### config.mk
export PLATFORM = ihp-sg13g2
export DESIGN_NAME = sine_burst_ctrl
export DESIGN_NICKNAME = d
export VERILOG_FILES = /design/src/rtl/sine_burst_ctrl.sv
export SDC_FILE = /design/constraint.sdc
export NUM_CORES = 1
export LEC_CHECK = 0
export BUFFER_PORTS_ARGS = -buffer_cell sg13g2_buf_2
export CORE_ASPECT_RATIO = 1.25
export CORE_MARGIN = 24
export CORE_UTILIZATION = 51
export DETAILED_ROUTE_END_ITERATION = 12
export PLACE_DENSITY = 0.74
export REMOVE_ABC_BUFFERS = 1
export SETUP_SLACK_MARGIN = 0.15
export SYNTH_ARGS = -nofsm -noshare
export SYNTH_HDL_FRONTEND = slang
export SYNTH_SLANG_ARGS = --single-unit
### constraint.sdc
create_clock -name clk -period 2.45 [get_ports clk]
set_input_delay 0.3675 -clock clk [delete_from_list [all_inputs] [get_ports clk]]
set_output_delay 0.3675 -clock clk [all_outputs]
set_load 0.01 [all_outputs]
### src/rtl/sine_burst_ctrl.sv
// Sine ROM address/strobe sequencer with burst and continuous playback.
// SINE_BURST_ABORT_EN selects immediate abort on stop instead of finishing the period.
module sine_burst_ctrl #(
    parameter int ADDR_W = 6,
    parameter int DIV_W  = 16,
    parameter int CNT_W  = 8
) (
    input  logic              clk,
    input  logic              rst,
    input  logic              start,
    input  logic              stop,
    input  logic [DIV_W-1:0]  div_in,
    input  logic [CNT_W-1:0]  ncyc_in,
    output logic              rom_en,
    output logic [ADDR_W-1:0] rom_addr,
    output logic              busy,
    output logic              done,
    output logic [CNT_W-1:0]  cyc_cnt
);

    typedef enum logic [1:0] {
        IDLE     = 2'd0,
        RUN      = 2'd1
`ifndef SINE_BURST_ABORT_EN
        ,
        STOPPING = 2'd2
`endif
    } state_t;

    state_t            state_q, state_d;
    logic [DIV_W-1:0]  div_q, div_d;
    logic [DIV_W-1:0]  dcnt_q, dcnt_d;
    logic [CNT_W-1:0]  ncyc_q, ncyc_d;
    logic [CNT_W-1:0]  cyc_q, cyc_d;
    logic [ADDR_W-1:0] addr_q, addr_d;
    logic              en_q, en_d;
    logic              busy_q, busy_d;
    logic              done_q, done_d;

    logic              period_end;
    logic              burst_end;
    logic              finish;
    logic [CNT_W-1:0]  cyc_inc;
    logic [DIV_W-1:0]  dcnt_nxt;

    always_comb begin
        cyc_inc    = cyc_q + CNT_W'(1);
        period_end = en_q && (addr_q == {ADDR_W{1'b1}});
        burst_end  = period_end && (ncyc_q != '0) && (cyc_inc == ncyc_q);
        if (dcnt_q == div_q - DIV_W'(1))
            dcnt_nxt = '0;
        else
            dcnt_nxt = dcnt_q + DIV_W'(1);
        finish = 1'b0;
    end

    always_comb begin
        state_d = state_q;
        div_d   = div_q;
        dcnt_d  = dcnt_q;
        ncyc_d  = ncyc_q;
        cyc_d   = cyc_q;
        addr_d  = addr_q;
        en_d    = 1'b0;
        busy_d  = busy_q;
        done_d  = 1'b0;

        unique case (state_q)
            IDLE: begin
                if (start) begin
                    state_d = RUN;
                    div_d   = (div_in == '0) ? DIV_W'(1) : div_in;
                    ncyc_d  = ncyc_in;
                    cyc_d   = '0;
                    dcnt_d  = '0;
                    addr_d  = '0;
                    en_d    = 1'b1;
                    busy_d  = 1'b1;
                end
            end
            default: begin
                // Advance the sample schedule; the strobe cycle bumps the address.
                dcnt_d = dcnt_nxt;
                en_d   = (dcnt_nxt == '0);
                if (en_q)
                    addr_d = addr_q + ADDR_W'(1);
                if (period_end)
                    cyc_d = cyc_inc;
`ifdef SINE_BURST_ABORT_EN
                if (burst_end || stop) begin
`else
                if (burst_end || (period_end &&
                    (stop || state_q == STOPPING))) begin
`endif
                    state_d = IDLE;
                    dcnt_d  = '0;
                    addr_d  = '0;
                    en_d    = 1'b0;
                    busy_d  = 1'b0;
                    done_d  = 1'b1;
                end
`ifndef SINE_BURST_ABORT_EN
                else if (stop && state_q == RUN) begin
                    state_d = STOPPING;
                end
`endif
                if (state_q != RUN
`ifndef SINE_BURST_ABORT_EN
                    && state_q != STOPPING
`endif
                ) begin
                    state_d = IDLE;
                    en_d    = 1'b0;
                    busy_d  = 1'b0;
                    addr_d  = '0;
                end
            end
        endcase
    end

    always_ff @(posedge clk) begin
        if (rst) begin
            state_q <= IDLE;
            div_q   <= DIV_W'(1);
            dcnt_q  <= '0;
            ncyc_q  <= '0;
            cyc_q   <= '0;
            addr_q  <= '0;
            en_q    <= 1'b0;
            busy_q  <= 1'b0;
            done_q  <= 1'b0;
        end else begin
            state_q <= state_d;
            div_q   <= div_d;
            dcnt_q  <= dcnt_d;
            ncyc_q  <= ncyc_d;
            cyc_q   <= cyc_d;
            addr_q  <= addr_d;
            en_q    <= en_d;
            busy_q  <= busy_d;
            done_q  <= done_d;
        end
    end

    logic unused_finish;
    assign unused_finish = finish;

    assign rom_en   = en_q;
    assign rom_addr = addr_q;
    assign busy     = busy_q;
    assign done     = done_q;
    assign cyc_cnt  = cyc_q;

endmodule

=== After elaboration in Yosys (flattened, before gate mapping) ===
Index checks and enable logic that the tools add are counted.

* Add/sub/neg operators: 4
* Equality and inequality tests: 8
* Multiplexer cells: 27
* Reduce and logical (&&, ||, !) cells: 22

{| class="wikitable"
|+ Operators with widths
! kind !! number
|-
| 16-bit 2-to-1 mux || 5
|-
| 16-bit logical NOT || 2
|-
| 6-bit 2-to-1 mux || 5
|-
| 8-bit 2-to-1 mux || 3
|-
| 16-bit by 1-bit adder with 16-bit output (second input constant) || 1
|-
| 16-bit equality test || 1
|-
| 16-bit by 1-bit subtractor with 16-bit output (second input constant) || 1
|-
| 2-bit 2-to-1 mux || 5
|-
| 2-bit AND reduction || 5
|-
| 1-bit 2-to-1 mux || 9
|-
| 8-bit by 1-bit adder with 8-bit output (second input constant) || 1
|-
| 8-bit equality test || 1
|-
| 4-bit nonzero test || 2
|-
| 8-bit nonzero test || 1
|-
| 6-bit by 1-bit adder with 6-bit output (second input constant) || 1
|-
| 6-bit equality test (second input constant) || 1
|-
| 1-bit logical AND || 6
|-
| 2-bit inequality test (second input constant) || 2
|-
| 3-bit nonzero test || 1
|-
| 2-bit by 1-bit equality test with 1-bit output (second input constant) || 1
|-
| 2-bit equality test (second input constant) || 1
|-
| 2-bit logical NOT || 1
|-
| 1-bit logical OR || 2
|-
| 2-bit by 1-bit inequality test with 1-bit output (second input constant) || 1
|-
| 2 further kinds || 2
|}

* Flip-flop bits (word level): 59
* Input bits: 28
* Output and inout bits: 17

=== Logic depth before layout (Yosys ltp) ===
Gate-level depths: netlist of run 1.

* Depth in word-level cells: 8
* Mapped depth: 11
* Mapped depth without buffers: 8

=== Worst setup path before layout of run 1 ===
Ideal clock, no wire load.

* Path type: register to register
* Start: register div_q[0]
* End: register dcnt_q[12]
* Setup time: 0.121 ns
* Arrival time: 1.568 ns
* Setup slack: 0.761 ns
* Cell stages (with the launch flop): 11
* Path buffers: 2
* Cells stage by stage: dfrbpq_1 buf_8 nor4_2 nand3_1 or4_1 nand4_1 and4_1 a21oi_2 o21ai_1 buf_8 nor2_2

* Word-level cells in the longest chain between the ends: 5

{| class="wikitable"
|+ RTL lines
! what !! line !! text
|-
| start: declaration || 31 || <nowiki>logic [DIV_W-1:0] div_q, div_d;</nowiki>
|-
| start signal: assignment || 134 || <nowiki>div_q <= div_d;</nowiki>
|-
| 16-bit by 1-bit subtractor with 16-bit output || 50 || <nowiki>if (dcnt_q == div_q - DIV_W'(1))</nowiki>
|-
| 16-bit equality test || 50 ||
|-
| 16-bit 2-to-1 mux || 50 ||
|-
| 16-bit 2-to-1 mux || 92 || <nowiki>if (burst_end || (period_end &&</nowiki>
|-
| 16-bit 2-to-1 mux || 68 || <nowiki>unique case (state_q)</nowiki>
|-
| end signal: assignment || 135 || <nowiki>dcnt_q <= dcnt_d;</nowiki>
|-
| end: declaration || 32 || <nowiki>logic [DIV_W-1:0] dcnt_q, dcnt_d;</nowiki>
|}

No other way between the ends.
A chain may end at the register's enable or synchronous reset.

=== Final worst setup path of run 1 ===
* Start: register div_q[1]
* End: register dcnt_q[11]

Same word-level chain as after synthesis.

==> results.ini, run 1 <==
[clock_network]
clockRootBuffer = buf_4
worstSkewPairLatency_ns = 0.33
cts_tree = built
numCtsBuffers = 17
cts_setup_buffers = 0
cts.repair.resized = 0
clk_path_buf_depth = 2
clkSinkCount = 59
clk_pin_slew_ns = 0.03
htree_levels = 4

[synth]
synth_top_area_share = 0.4232
synth-seq-cells = 59
yosysTopAreaCell = dfrbpq_1
syn_area_um2 = 6829
yosys-top-cells-area = dfrbpq_1 (42%), nand2_1 (7.4%), a21oi_1 (6.4%)
ys_types = 34
syn_inst = 463
postSynthAreaPerCell_um2 = 14.75
yosys_warnings = 1
ys_seq_area_frac = 0.4232

[global_routing]
grt_pass1_wl_um = 21100
grt_overflow = 0
antenna_found_initial = 0
gr-usage-all-layers = 0.06839
grt_pass1_vias = 3411
grt_max_degree = 17

[die]
core_um2 = 12870
die_area_um2 = 26870
io_pins = 45
core.rowCount = 33
taps = 0
fp.dieW_um = 151.5
die_h_um = 177.4
initial_core_util = 0.5305

[pwr]
pwr-share-clk = 0.330
power_frac_comb = 0.085
vdd_drop_max_v = 0.003753
power.switching_uw = 420.9
pwr-share-seq = 0.585
switching_share = 0.1796
p_int_uw = 1922
p_leak_uw = 0.3384
power_per_cell_area_nw_per_um2 = 297.8

[placed_design]
numPortBuffers = 44
hpwl_um = 10200
place_congestion = 0.5018

[flow_run]
maxCapViolations = 0

[timing]
worstMarginPinSlew_ns = 0.4203
slew_violations = 0
fin_crit_sh = 0.8705
hold_violations = 0
setup_viol = 0
relSlewSlack = 0.8324
timing.fmax_mhz = 468.9
skew_ns = 0.005242
tns_ns = 0
period_minus_slack_ns = 2.133
drv_fanout = 1
rsz0062_at_grt = no

[worst_setup_path]
cp_max_fo = 8
path_cells = nor4_2 > nand3_1 > or4_1 > nand4_1 > and4_1 > a21oi_2 > o21ai_1 > buf_2 > nor2_2
critical_path_required_ns = 2.66
critPathBufInv = 1
worstSetupStartpointType = register
cp_slowest_stage_delay_ns = 0.33
cp_top_family = simple AND/OR/NAND/NOR gates
cp.arrival_ns = 2.34
endpoint_kind = register
critPathSlowestCell = nor4_2
crit_type = reg2reg

[finish]
diodes = 0
drive_gt1_frac = 0.1318
num-fill-cells = 726
final_util = 0.6113
syn_to_final_growth_pct = 15.22
nets = 594

[drt]
wl_per_cell_um = 22.42
vias_per_cell = 5.937
wl_um = 12760
drcViolationCount = 0
ant_nets = 0
route.vias.total = 3378
first_pass_iters = 4
drt_iter0_markers = 222

[min_path]
min_path_type = in2reg

[status]
violations = fanout limit
status = finished with violations

registers in the layout (all words and copies together) (netlist names):
name,flops
rom_addr,6
dcnt_q,16
busy,1
ncyc_q,8
cyc_cnt,8
div_q,16
state_q,2
rom_en,1
done,1
path summary, 6_finish.rpt:
path | start | end | slack (ns) | depth (start not counted)
max | div_q[1] | dcnt_q[11] | 0.32 | 9
min | ncyc_in[1] | ncyc_q[1] | 0.21 | 3
max reg2reg | div_q[1] | dcnt_q[11] | 0.32 | 9
min reg2reg | rom_addr[5] | rom_addr[5] | 0.30 | 2
placed cells by master (no fill, tap or decap):
| master | instances |
|---|---|
| a21o_1 | 5 |
| a21oi_1 | 48 |
| a21oi_2 | 1 |
| a221oi_1 | 3 |
| a22oi_1 | 2 |
| and2_1 | 15 |
| and3_1 | 5 |
| and4_1 | 4 |
| buf_1 | 18 |
| buf_2 | 45 |
| buf_4 | 1 |
| buf_8 | 16 |
| dfrbpq_1 | 59 |
| inv_1 | 19 |
| mux2_1 | 4 |
| mux4_1 | 1 |
| nand2_1 | 70 |
| nand2b_1 | 11 |
| nand3_1 | 15 |
| nand3b_1 | 6 |
| nand4_1 | 18 |
| nor2_1 | 22 |
| nor2_2 | 10 |
| nor2b_1 | 12 |
| nor3_1 | 12 |
| nor4_1 | 10 |
| nor4_2 | 1 |
| o21ai_1 | 22 |
| or2_1 | 9 |
| or3_1 | 7 |
| or3_2 | 1 |
| or4_1 | 7 |
| tiehi | 59 |
| xnor2_1 | 15 |
| xor2_1 | 16 |
final cells by class:
type | count | area [um^2] | area share
clock buffers | 17 | 391.9 | 0.04980
inverters | 14 | 76.20 | 0.009684
multi-input cells | 352 | 3516 | 0.4469
repair buffers | 63 | 538.9 | 0.06848
tie cells | 59 | 428.2 | 0.05442
clock inverters | 5 | 27.22 | 0.003459
flip-flops and latches | 59 | 2890 | 0.3673
power groups by stage:
stage                     combinational, uW  clock, uW  sequential [uW]
after floorplan                         131          0             1380
after global placement                  192          0             1380
after detailed placement                198          0             1380
after CTS                               198        795             1370
after global routing                    227        844             1370
final                                   200        773             1370
metal layers:
layer	vias up	global-route usage	wire length (um)
Metal4	0	0.001191	657
Metal5	-	0	0
Metal2	1496	0.1875	7071
Metal3	107	0.09670	5028
Metal1	1775	-	-
repair_timing:
item	4_1_cts	5_1_grt
endpoints found under the setup margin	0	4
hold buffers	0	0
hold endpoints to repair	0	0
cell usage after synthesis:
cell type,n
nor2_2,10
nand3_1,15
a21o_1,5
and2_1,15
nor3_1,12
xnor2_1,15
or2_1,9
tiehi,1
mux2_1,4
inv_1,14
dfrbpq_1,59
o21ai_1,22
nand4_1,18
nand2b_1,11
or3_2,1
nand3b_1,6
or4_1,7
nor2b_1,12
nand2_1,70
xor2_1,16
and4_1,4
a221oi_1,3
nor2_1,22
nor4_1,10
buf_2,3
and3_1,5
mux4_1,1
a21oi_2,1
nor4_2,1
buf_1,30
buf_8,4
a22oi_1,2
a21oi_1,48
or3_1,7
cell families (layout without fill, tap and decap cells):
kind of cell,after synthesis,in the layout,synth area share
other,1,59,0.001063
AND/OR/NAND/NOR,235,235,0.3188
XOR/XNOR,31,31,0.06589
flip-flops,59,59,0.4232
buffers and inverters,51,99,0.06084
multiplexers,5,5,0.01621
AO/OA/AOI/OAI,81,81,0.1140
metrics by stage:
step                std cells  instance area (um^2)  hold slack [ns]  setup slack [ns]  total power (uW)
floorplan                 484                  6911           0.2811            0.4593              1506
global placement          547                  7450           0.2849            0.4355              1571
detailed placement        547                  7450           0.2984            0.3470              1579
CTS                       569                  7869           0.1942            0.3553              2362
global route              569                  7869           0.1799            0.1561              2443
finish                    569                  7869           0.2095            0.3172              2343
worst min-delay path, cell delays in order:
cell	delay, ns
buf_2	0.06
nand2_1	0.03
a21oi_1	0.05
No activity file was read; power rests on OpenSTA's default activity.
==> inputs of run 2 (changes only) <==
--- a/config.mk
+++ b/config.mk
@@ -8,10 +8,9 @@
 export BUFFER_PORTS_ARGS = -buffer_cell sg13g2_buf_2
 export CORE_ASPECT_RATIO = 1.25
 export CORE_MARGIN = 24
-export CORE_UTILIZATION = 51
+export CORE_UTILIZATION = 40
 export DETAILED_ROUTE_END_ITERATION = 12
-export PLACE_DENSITY = 0.74
-export REMOVE_ABC_BUFFERS = 1
+export PLACE_DENSITY = 0.61
 export SETUP_SLACK_MARGIN = 0.15
 export SYNTH_ARGS = -nofsm -noshare
 export SYNTH_HDL_FRONTEND = slang
==> run 2 against run 1 <==
Compared with the run above: the run still ends with fanout limit unresolved; die area is 19% higher; clock skew down 0.0016 ns; combinational power is 3% higher; non-clock buffer count rose by 2; critical path depth rose by 1; design area is 5.0% higher; register-to-register slack gained 0.22 ns; total power is 25% higher; maximum frequency is 11% higher; worst setup slack better by 0.22 ns; critical endpoint is now dcnt_q[3]; largest cell class unchanged.
==> results.ini, run 2 (same netlist as run 1, synthesis figures left out) <==
[timing]
slew_violations = 0  ; unchanged
worstMarginPinSlew_ns = 0.3892  ; was 0.4203 ns
period_minus_slack_ns = 1.913  ; was 2.133 ns
hold_ws_ns = 0.2453  ; was 0.2095 ns
drv_fanout = 1  ; unchanged
setup_viol = 0  ; unchanged
relSlewSlack = 0.8448  ; was 0.8324
fin_crit_sh = 0.7810  ; was 0.8705
skew_ns = 0.003598  ; was 0.005242 ns
timing.fmax_mhz = 522.6  ; was 468.9 MHz
tns_ns = 0  ; unchanged
hold_violations = 0  ; unchanged
rsz0062_at_grt = no  ; unchanged

[worst_setup_path]
worstSetupStartpointType = register  ; unchanged
cp.arrival_ns = 2.08  ; was 2.34 ns
critical_path_required_ns = 2.62  ; was 2.66 ns
endpoint_kind = register  ; unchanged
r2r_slack_ns = 0.54  ; was 0.32 ns
r2r.worst_path.cells = 10  ; was 9
reg2reg_from = div_q[0]  ; was div_q[1]
cp_max_fo = 7  ; was 8
r2r-end = dcnt_q[3]  ; was dcnt_q[11]
crit_type = reg2reg  ; unchanged

[clock_network]
clk_pin_slew_ns = 0.03  ; about the same
cts.repair.resized = 0  ; unchanged
cts_setup_buffers = 0  ; unchanged
worstSkewPairLatency_ns = 0.29  ; was 0.33 ns
cts_tree = built  ; unchanged
clkSinkCount = 59  ; unchanged
htree_levels = 4  ; unchanged
clk_path_buf_depth = 2  ; unchanged
numCtsBuffers = 17  ; unchanged
cts_hold_buffers = 0  ; unchanged
clockRootBuffer = buf_8  ; was buf_4

[global_routing]
grt_overflow = 0  ; unchanged
grt_pass1_wl_um = 20900  ; was 21100 um
gr-usage-all-layers = 0.05864  ; was 0.06839
antenna_found_initial = 0  ; unchanged
grt_max_degree = 17  ; unchanged
grt_pass1_vias = 3210  ; was 3411

[min_path]
holdPathEnd = ncyc_q[0]  ; was ncyc_q[1]
min_path_type = in2reg  ; unchanged
hold_depth = 3  ; unchanged
worst_hold_startpoint = ncyc_in[0]  ; was ncyc_in[1]

[status]
status = finished with violations  ; unchanged
violations = fanout limit  ; unchanged

[die]
io_pins = 45  ; unchanged
initial_core_util = 0.4186  ; was 0.5305
die_h_um = 194.1  ; was 177.4 um
taps = 0  ; unchanged
core.rowCount = 37  ; was 33
fp.dieW_um = 164.9  ; was 151.5 um
die_area_um2 = 32000  ; was 26870 um^2
core_um2 = 16310  ; was 12870 um^2

[pwr]
vdd_drop_max_v = 0.003753  ; about the same
power_frac_comb = 0.070  ; was 0.085
pwr-share-clk = 0.462  ; was 0.330
switching_share = 0.1768  ; was 0.1796
power.switching_uw = 518.1  ; was 420.9 uW
p_leak_uw = 0.5414  ; was 0.3384 uW
power_per_cell_area_nw_per_um2 = 354.8  ; was 297.8 nW/um^2
pwr-share-seq = 0.468  ; was 0.585
p_int_uw = 2412  ; was 1922 uW

[drt]
route.vias.total = 3407  ; was 3378
wl_per_cell_um = 23.40  ; was 22.42 um
ant_nets = 0  ; unchanged
drcViolationCount = 0  ; unchanged
drt_iter0_markers = 224  ; was 222
vias_per_cell = 5.967  ; was 5.937
first_pass_iters = 4  ; unchanged
wl_um = 13360  ; was 12760 um

[finish]
final_common_cell = nand2_1  ; unchanged
syn_to_final_growth_pct = 20.94  ; was 15.22%
final_area_um2 = 8259  ; was 7869 um^2
num-fill-cells = 979  ; was 726
diodes = 0  ; unchanged
reg_top3 = dcnt_q x16, div_q x16  ; unchanged
drive_gt1_frac = 0.1349  ; was 0.1318
nets = 596  ; was 594
mostFrequentLayoutCells = nand2_1 (70), dfrbpq_1 (59), tiehi (59)  ; unchanged

[flow_run]
maxCapViolations = 0  ; unchanged

[placed_design]
place_congestion = 0.5105  ; was 0.5018
numPortBuffers = 44  ; unchanged
dpl-instance-area_um2 = 7457  ; was 7450 um^2
hpwl_um = 10590  ; was 10200 um

[run 2: cell type report]
class                   instances  area [um^2]  area share
clock buffers                  17        749.3     0.09073
repair buffers                 65        571.5     0.06920
clock inverters                 5        27.22    0.003295
tie cells                      59        428.2     0.05185
inverters                      14        76.20    0.009227
flip-flops and latches         59         2890      0.3500
multi-input cells             352         3516      0.4257
[run 2: power groups by stage]
stage	Combinational [uW]	Clock [uW]	Sequential, uW
after global routing	230	1420	1380
final	206	1350	1370
after floorplan	159	0	1370
after detailed placement	201	0	1380
after global placement	199	0	1380
after CTS	202	1380	1370
[run 2: critical path, stage by stage (launching register included)]
cell and delay (ns):
dfrbpq_1 0.23, nor4_2 0.33, nand3_1 0.27, or4_1 0.24, nand4_1 0.07, and4_1 0.18, a21oi_2 0.09, o21ai_1 0.11
buf_2 0.12, buf_2 0.11, nor3_1 0.05
[run 2: metrics by stage]
| step | util | instances | setup WS, ns | power (uW) |
|---|---|---|---|---|
| global placement | 0.4571 | 546 | 0.4068 | 1579 |
| finish | 0.5063 | 571 | 0.5366 | 2930 |
| detailed placement | 0.4571 | 546 | 0.3223 | 1583 |
| global route | 0.5063 | 571 | 0.3375 | 3021 |
| CTS | 0.5047 | 568 | 0.3094 | 2949 |
| floorplan | - | 521 | 0.7609 | 1528 |
[run 2: how the worst max path moves through the flow]
stage	slack [ns]	from	to
detailed placement	0.32	div_q[1]	dcnt_q[7]
global placement	0.41	div_q[0]	dcnt_q[7]
floorplan	0.76	div_q[0]	dcnt_q[12]
finish	0.54	div_q[0]	dcnt_q[3]
CTS	0.31	div_q[0]	dcnt_q[5]
global route	0.34	div_q[0]	dcnt_q[5]
[run 2: metal layers]
metal   up-vias  track usage  wire length, um
Metal1     1785            -                -
Metal2     1534       0.1631             7525
Metal3       88      0.08068             5288
Metal4        0            0              548
Metal5        -            0                0
==> inputs of run 3 (changes only) <==
--- a/config.mk
+++ b/config.mk
@@ -10,7 +10,7 @@
 export CORE_MARGIN = 24
 export CORE_UTILIZATION = 40
 export DETAILED_ROUTE_END_ITERATION = 12
-export PLACE_DENSITY = 0.61
+export PLACE_DENSITY = 0.63
 export SETUP_SLACK_MARGIN = 0.15
 export SYNTH_ARGS = -nofsm -noshare
 export SYNTH_HDL_FRONTEND = slang
==> constraint.sdc (replaced) <==
create_clock -name clk -period 1.6 [get_ports clk]
set_input_delay 0.24 -clock clk [delete_from_list [all_inputs] [get_ports clk]]
set_output_delay 0.24 -clock clk [all_outputs]
set_load 0.01 [all_outputs]
==> run 3 against run 2 <==
Compared with the run above: the run ends with fanout limit, setup timing unresolved; non-clock buffer count rose by 41; first-iteration DRC count fell by 12%; via count is 2.0% higher; cell count grew 7.2%; worst setup slack worse by 0.56 ns; design area increased by 5.2%; critical path depth rose by 1; clock-buffer cell count unchanged; clock power is 53% higher; total power grew 54%; sequential cell count unchanged; global-route usage rose by 0.15 points.
==> results.ini, run 3 (same netlist as run 1, synthesis figures left out) <==
[worst_setup_path]
endpoint_kind = register  ; unchanged
critical_path_required_ns = 1.78  ; was 2.62 ns
cp_max_fo = 8  ; was 7
worstSetupStartpointType = register  ; unchanged
cp.arrival_ns = 1.80  ; was 2.08 ns
crit_type = reg2reg  ; unchanged

[die]
die_area_um2 = 32000  ; unchanged
io_pins = 45  ; unchanged
core_um2 = 16310  ; unchanged
taps = 0  ; unchanged
initial_core_util = 0.4186  ; unchanged
die_h_um = 194.1  ; unchanged
fp.dieW_um = 164.9  ; unchanged
core.rowCount = 37  ; unchanged

[finish]
drive_gt1_frac = 0.1601  ; was 0.1349
reg_top3 = dcnt_q x16, div_q x16  ; unchanged
syn_to_final_growth_pct = 27.18  ; was 20.94%
nets = 637  ; was 596
final_area_um2 = 8686  ; was 8259 um^2
final_common_cell = nand2_1  ; unchanged
mostFrequentLayoutCells = nand2_1 (70), tiehi (59), dfrbpq_1 (53), buf_1 (53), buf_2 (49)  ; was nand2_1 (70), dfrbpq_1 (59), tiehi (59)
diodes = 0  ; unchanged

[clock_network]
clkSinkCount = 59  ; unchanged
clk_path_buf_depth = 2  ; unchanged
numCtsBuffers = 17  ; unchanged
htree_levels = 4  ; unchanged
cts_hold_buffers = 0  ; unchanged
clockRootBuffer = buf_8  ; unchanged
worstSkewPairLatency_ns = 0.29  ; about the same
cts_tree = built  ; unchanged
clk_pin_slew_ns = 0.03  ; about the same

[drt]
wl_per_cell_um = 22.44  ; was 23.40 um
drt_iter0_markers = 198  ; was 224
route.vias.total = 3476  ; was 3407
vias_per_cell = 5.680  ; was 5.967
drcViolationCount = 0  ; unchanged
wl_um = 13740  ; was 13360 um
ant_nets = 0  ; unchanged
first_pass_iters = 4  ; unchanged

[global_routing]
grt_pass1_vias = 3347  ; was 3210
grt_max_degree = 17  ; unchanged
gr-usage-all-layers = 0.06011  ; was 0.05864
grt_overflow = 0  ; unchanged
grt_pass1_wl_um = 21460  ; was 20900 um
antenna_found_initial = 0  ; unchanged

[placed_design]
place_congestion = 0.5448  ; was 0.5105
dpl-instance-area_um2 = 7738  ; was 7457 um^2
hpwl_um = 10960  ; was 10590 um
numPortBuffers = 44  ; unchanged

[min_path]
min_path_type = in2reg  ; unchanged

[timing]
drv_fanout = 1  ; unchanged
hold_ws_ns = 0.1204  ; was 0.2453 ns
slew_violations = 0  ; unchanged
skew_ns = 0.003623  ; was 0.003598 ns
relSlewSlack = 0.8824  ; was 0.8448
setup_viol = 9  ; was 0
rsz0062_at_grt = yes  ; was no
worstMarginPinSlew_ns = 0.2950  ; was 0.3892 ns
fin_crit_sh = 1.014  ; was 0.7810
hold_violations = 0  ; unchanged
timing.fmax_mhz = 616.4  ; was 522.6 MHz
layout_setup_ws_ns = -0.02239  ; was 0.5366 ns
period_minus_slack_ns = 1.622  ; was 1.913 ns

[pwr]
vdd_drop_max_v = 0.007558  ; was 0.003753 V
power_per_cell_area_nw_per_um2 = 519.3  ; was 354.8 nW/um^2
p_leak_uw = 0.5196  ; was 0.5414 uW

[flow_run]
maxCapViolations = 0  ; unchanged

[status]
violations = fanout limit, setup timing  ; was fanout limit
status = finished with violations  ; unchanged

## run 3: worst paths after layout
kind | start | to | slack [ns] | cells after the start
max | div_q[0] | dcnt_q[8] | -0.02 | 11
min reg2reg | rom_addr[5] | rom_addr[5] | 0.30 | 2
max reg2reg | div_q[0] | dcnt_q[8] | -0.02 | 11
min | ncyc_in[1] | ncyc_q[1] | 0.12 | 3
## run 3: through the flow
stage	std cells	setup WS [ns]	setup TNS [ns]	utilization	total power (uW)
3_5_place_dp	580	-0.04264	-0.3480	0.4744	2450
2_1_floorplan	521	-0.08841	-0.8645	-	2339
4_1_cts	604	-0.009777	-0.06991	0.5244	4537
5_1_grt	612	-0.1056	-1.329	0.5324	4658
6_report	612	-0.02239	-0.1669	0.5324	4510
3_3_place_gp	580	0.005823	0	0.4744	2443
## run 3: report_power, final
group,switching (uW),total (uW),internal [uW]
Sequential,30.4,2090,2060
Combinational,205,362,157
Clock,555,2060,1500
## run 3: final cells by class
cell class                      count  area [um^2]
Fill cell                         949         7628
Inverter                           14        76.20
Clock buffer                       17        749.3
Clock inverter                      5        27.22
Sequential cell                    59         2901
Tie cell                           59        428.2
Timing Repair Buffer              106        936.2
Multi-Input combinational cell    352         3567
## run 3: worst max-delay path: stages, from the launching register on
cell	delay [ns]
dfrbpq_2	0.18
nor4_2	0.13
buf_2	0.12
nand4_1	0.16
or4_1	0.22
nand4_1	0.08
and4_1	0.18
a21oi_2	0.07
o21ai_1	0.10
buf_4	0.15
buf_16	0.09
nor2_2	0.03
## run 3: what timing repair did
item	4_1_cts	5_1_grt
setup buffers	2	8
gates resized for setup	6	14
pin swaps	9	15
endpoints found under the setup margin	19	19
## run 3: layer usage
metal / up-vias / wire [um] / global-route usage
Metal3: 90 / 5358 / 0.08480
Metal2: 1508 / 7809 / 0.1646
Metal4: 0 / 567 / 0
Metal5: - / 0 / 0
Metal1: 1878 / - / -
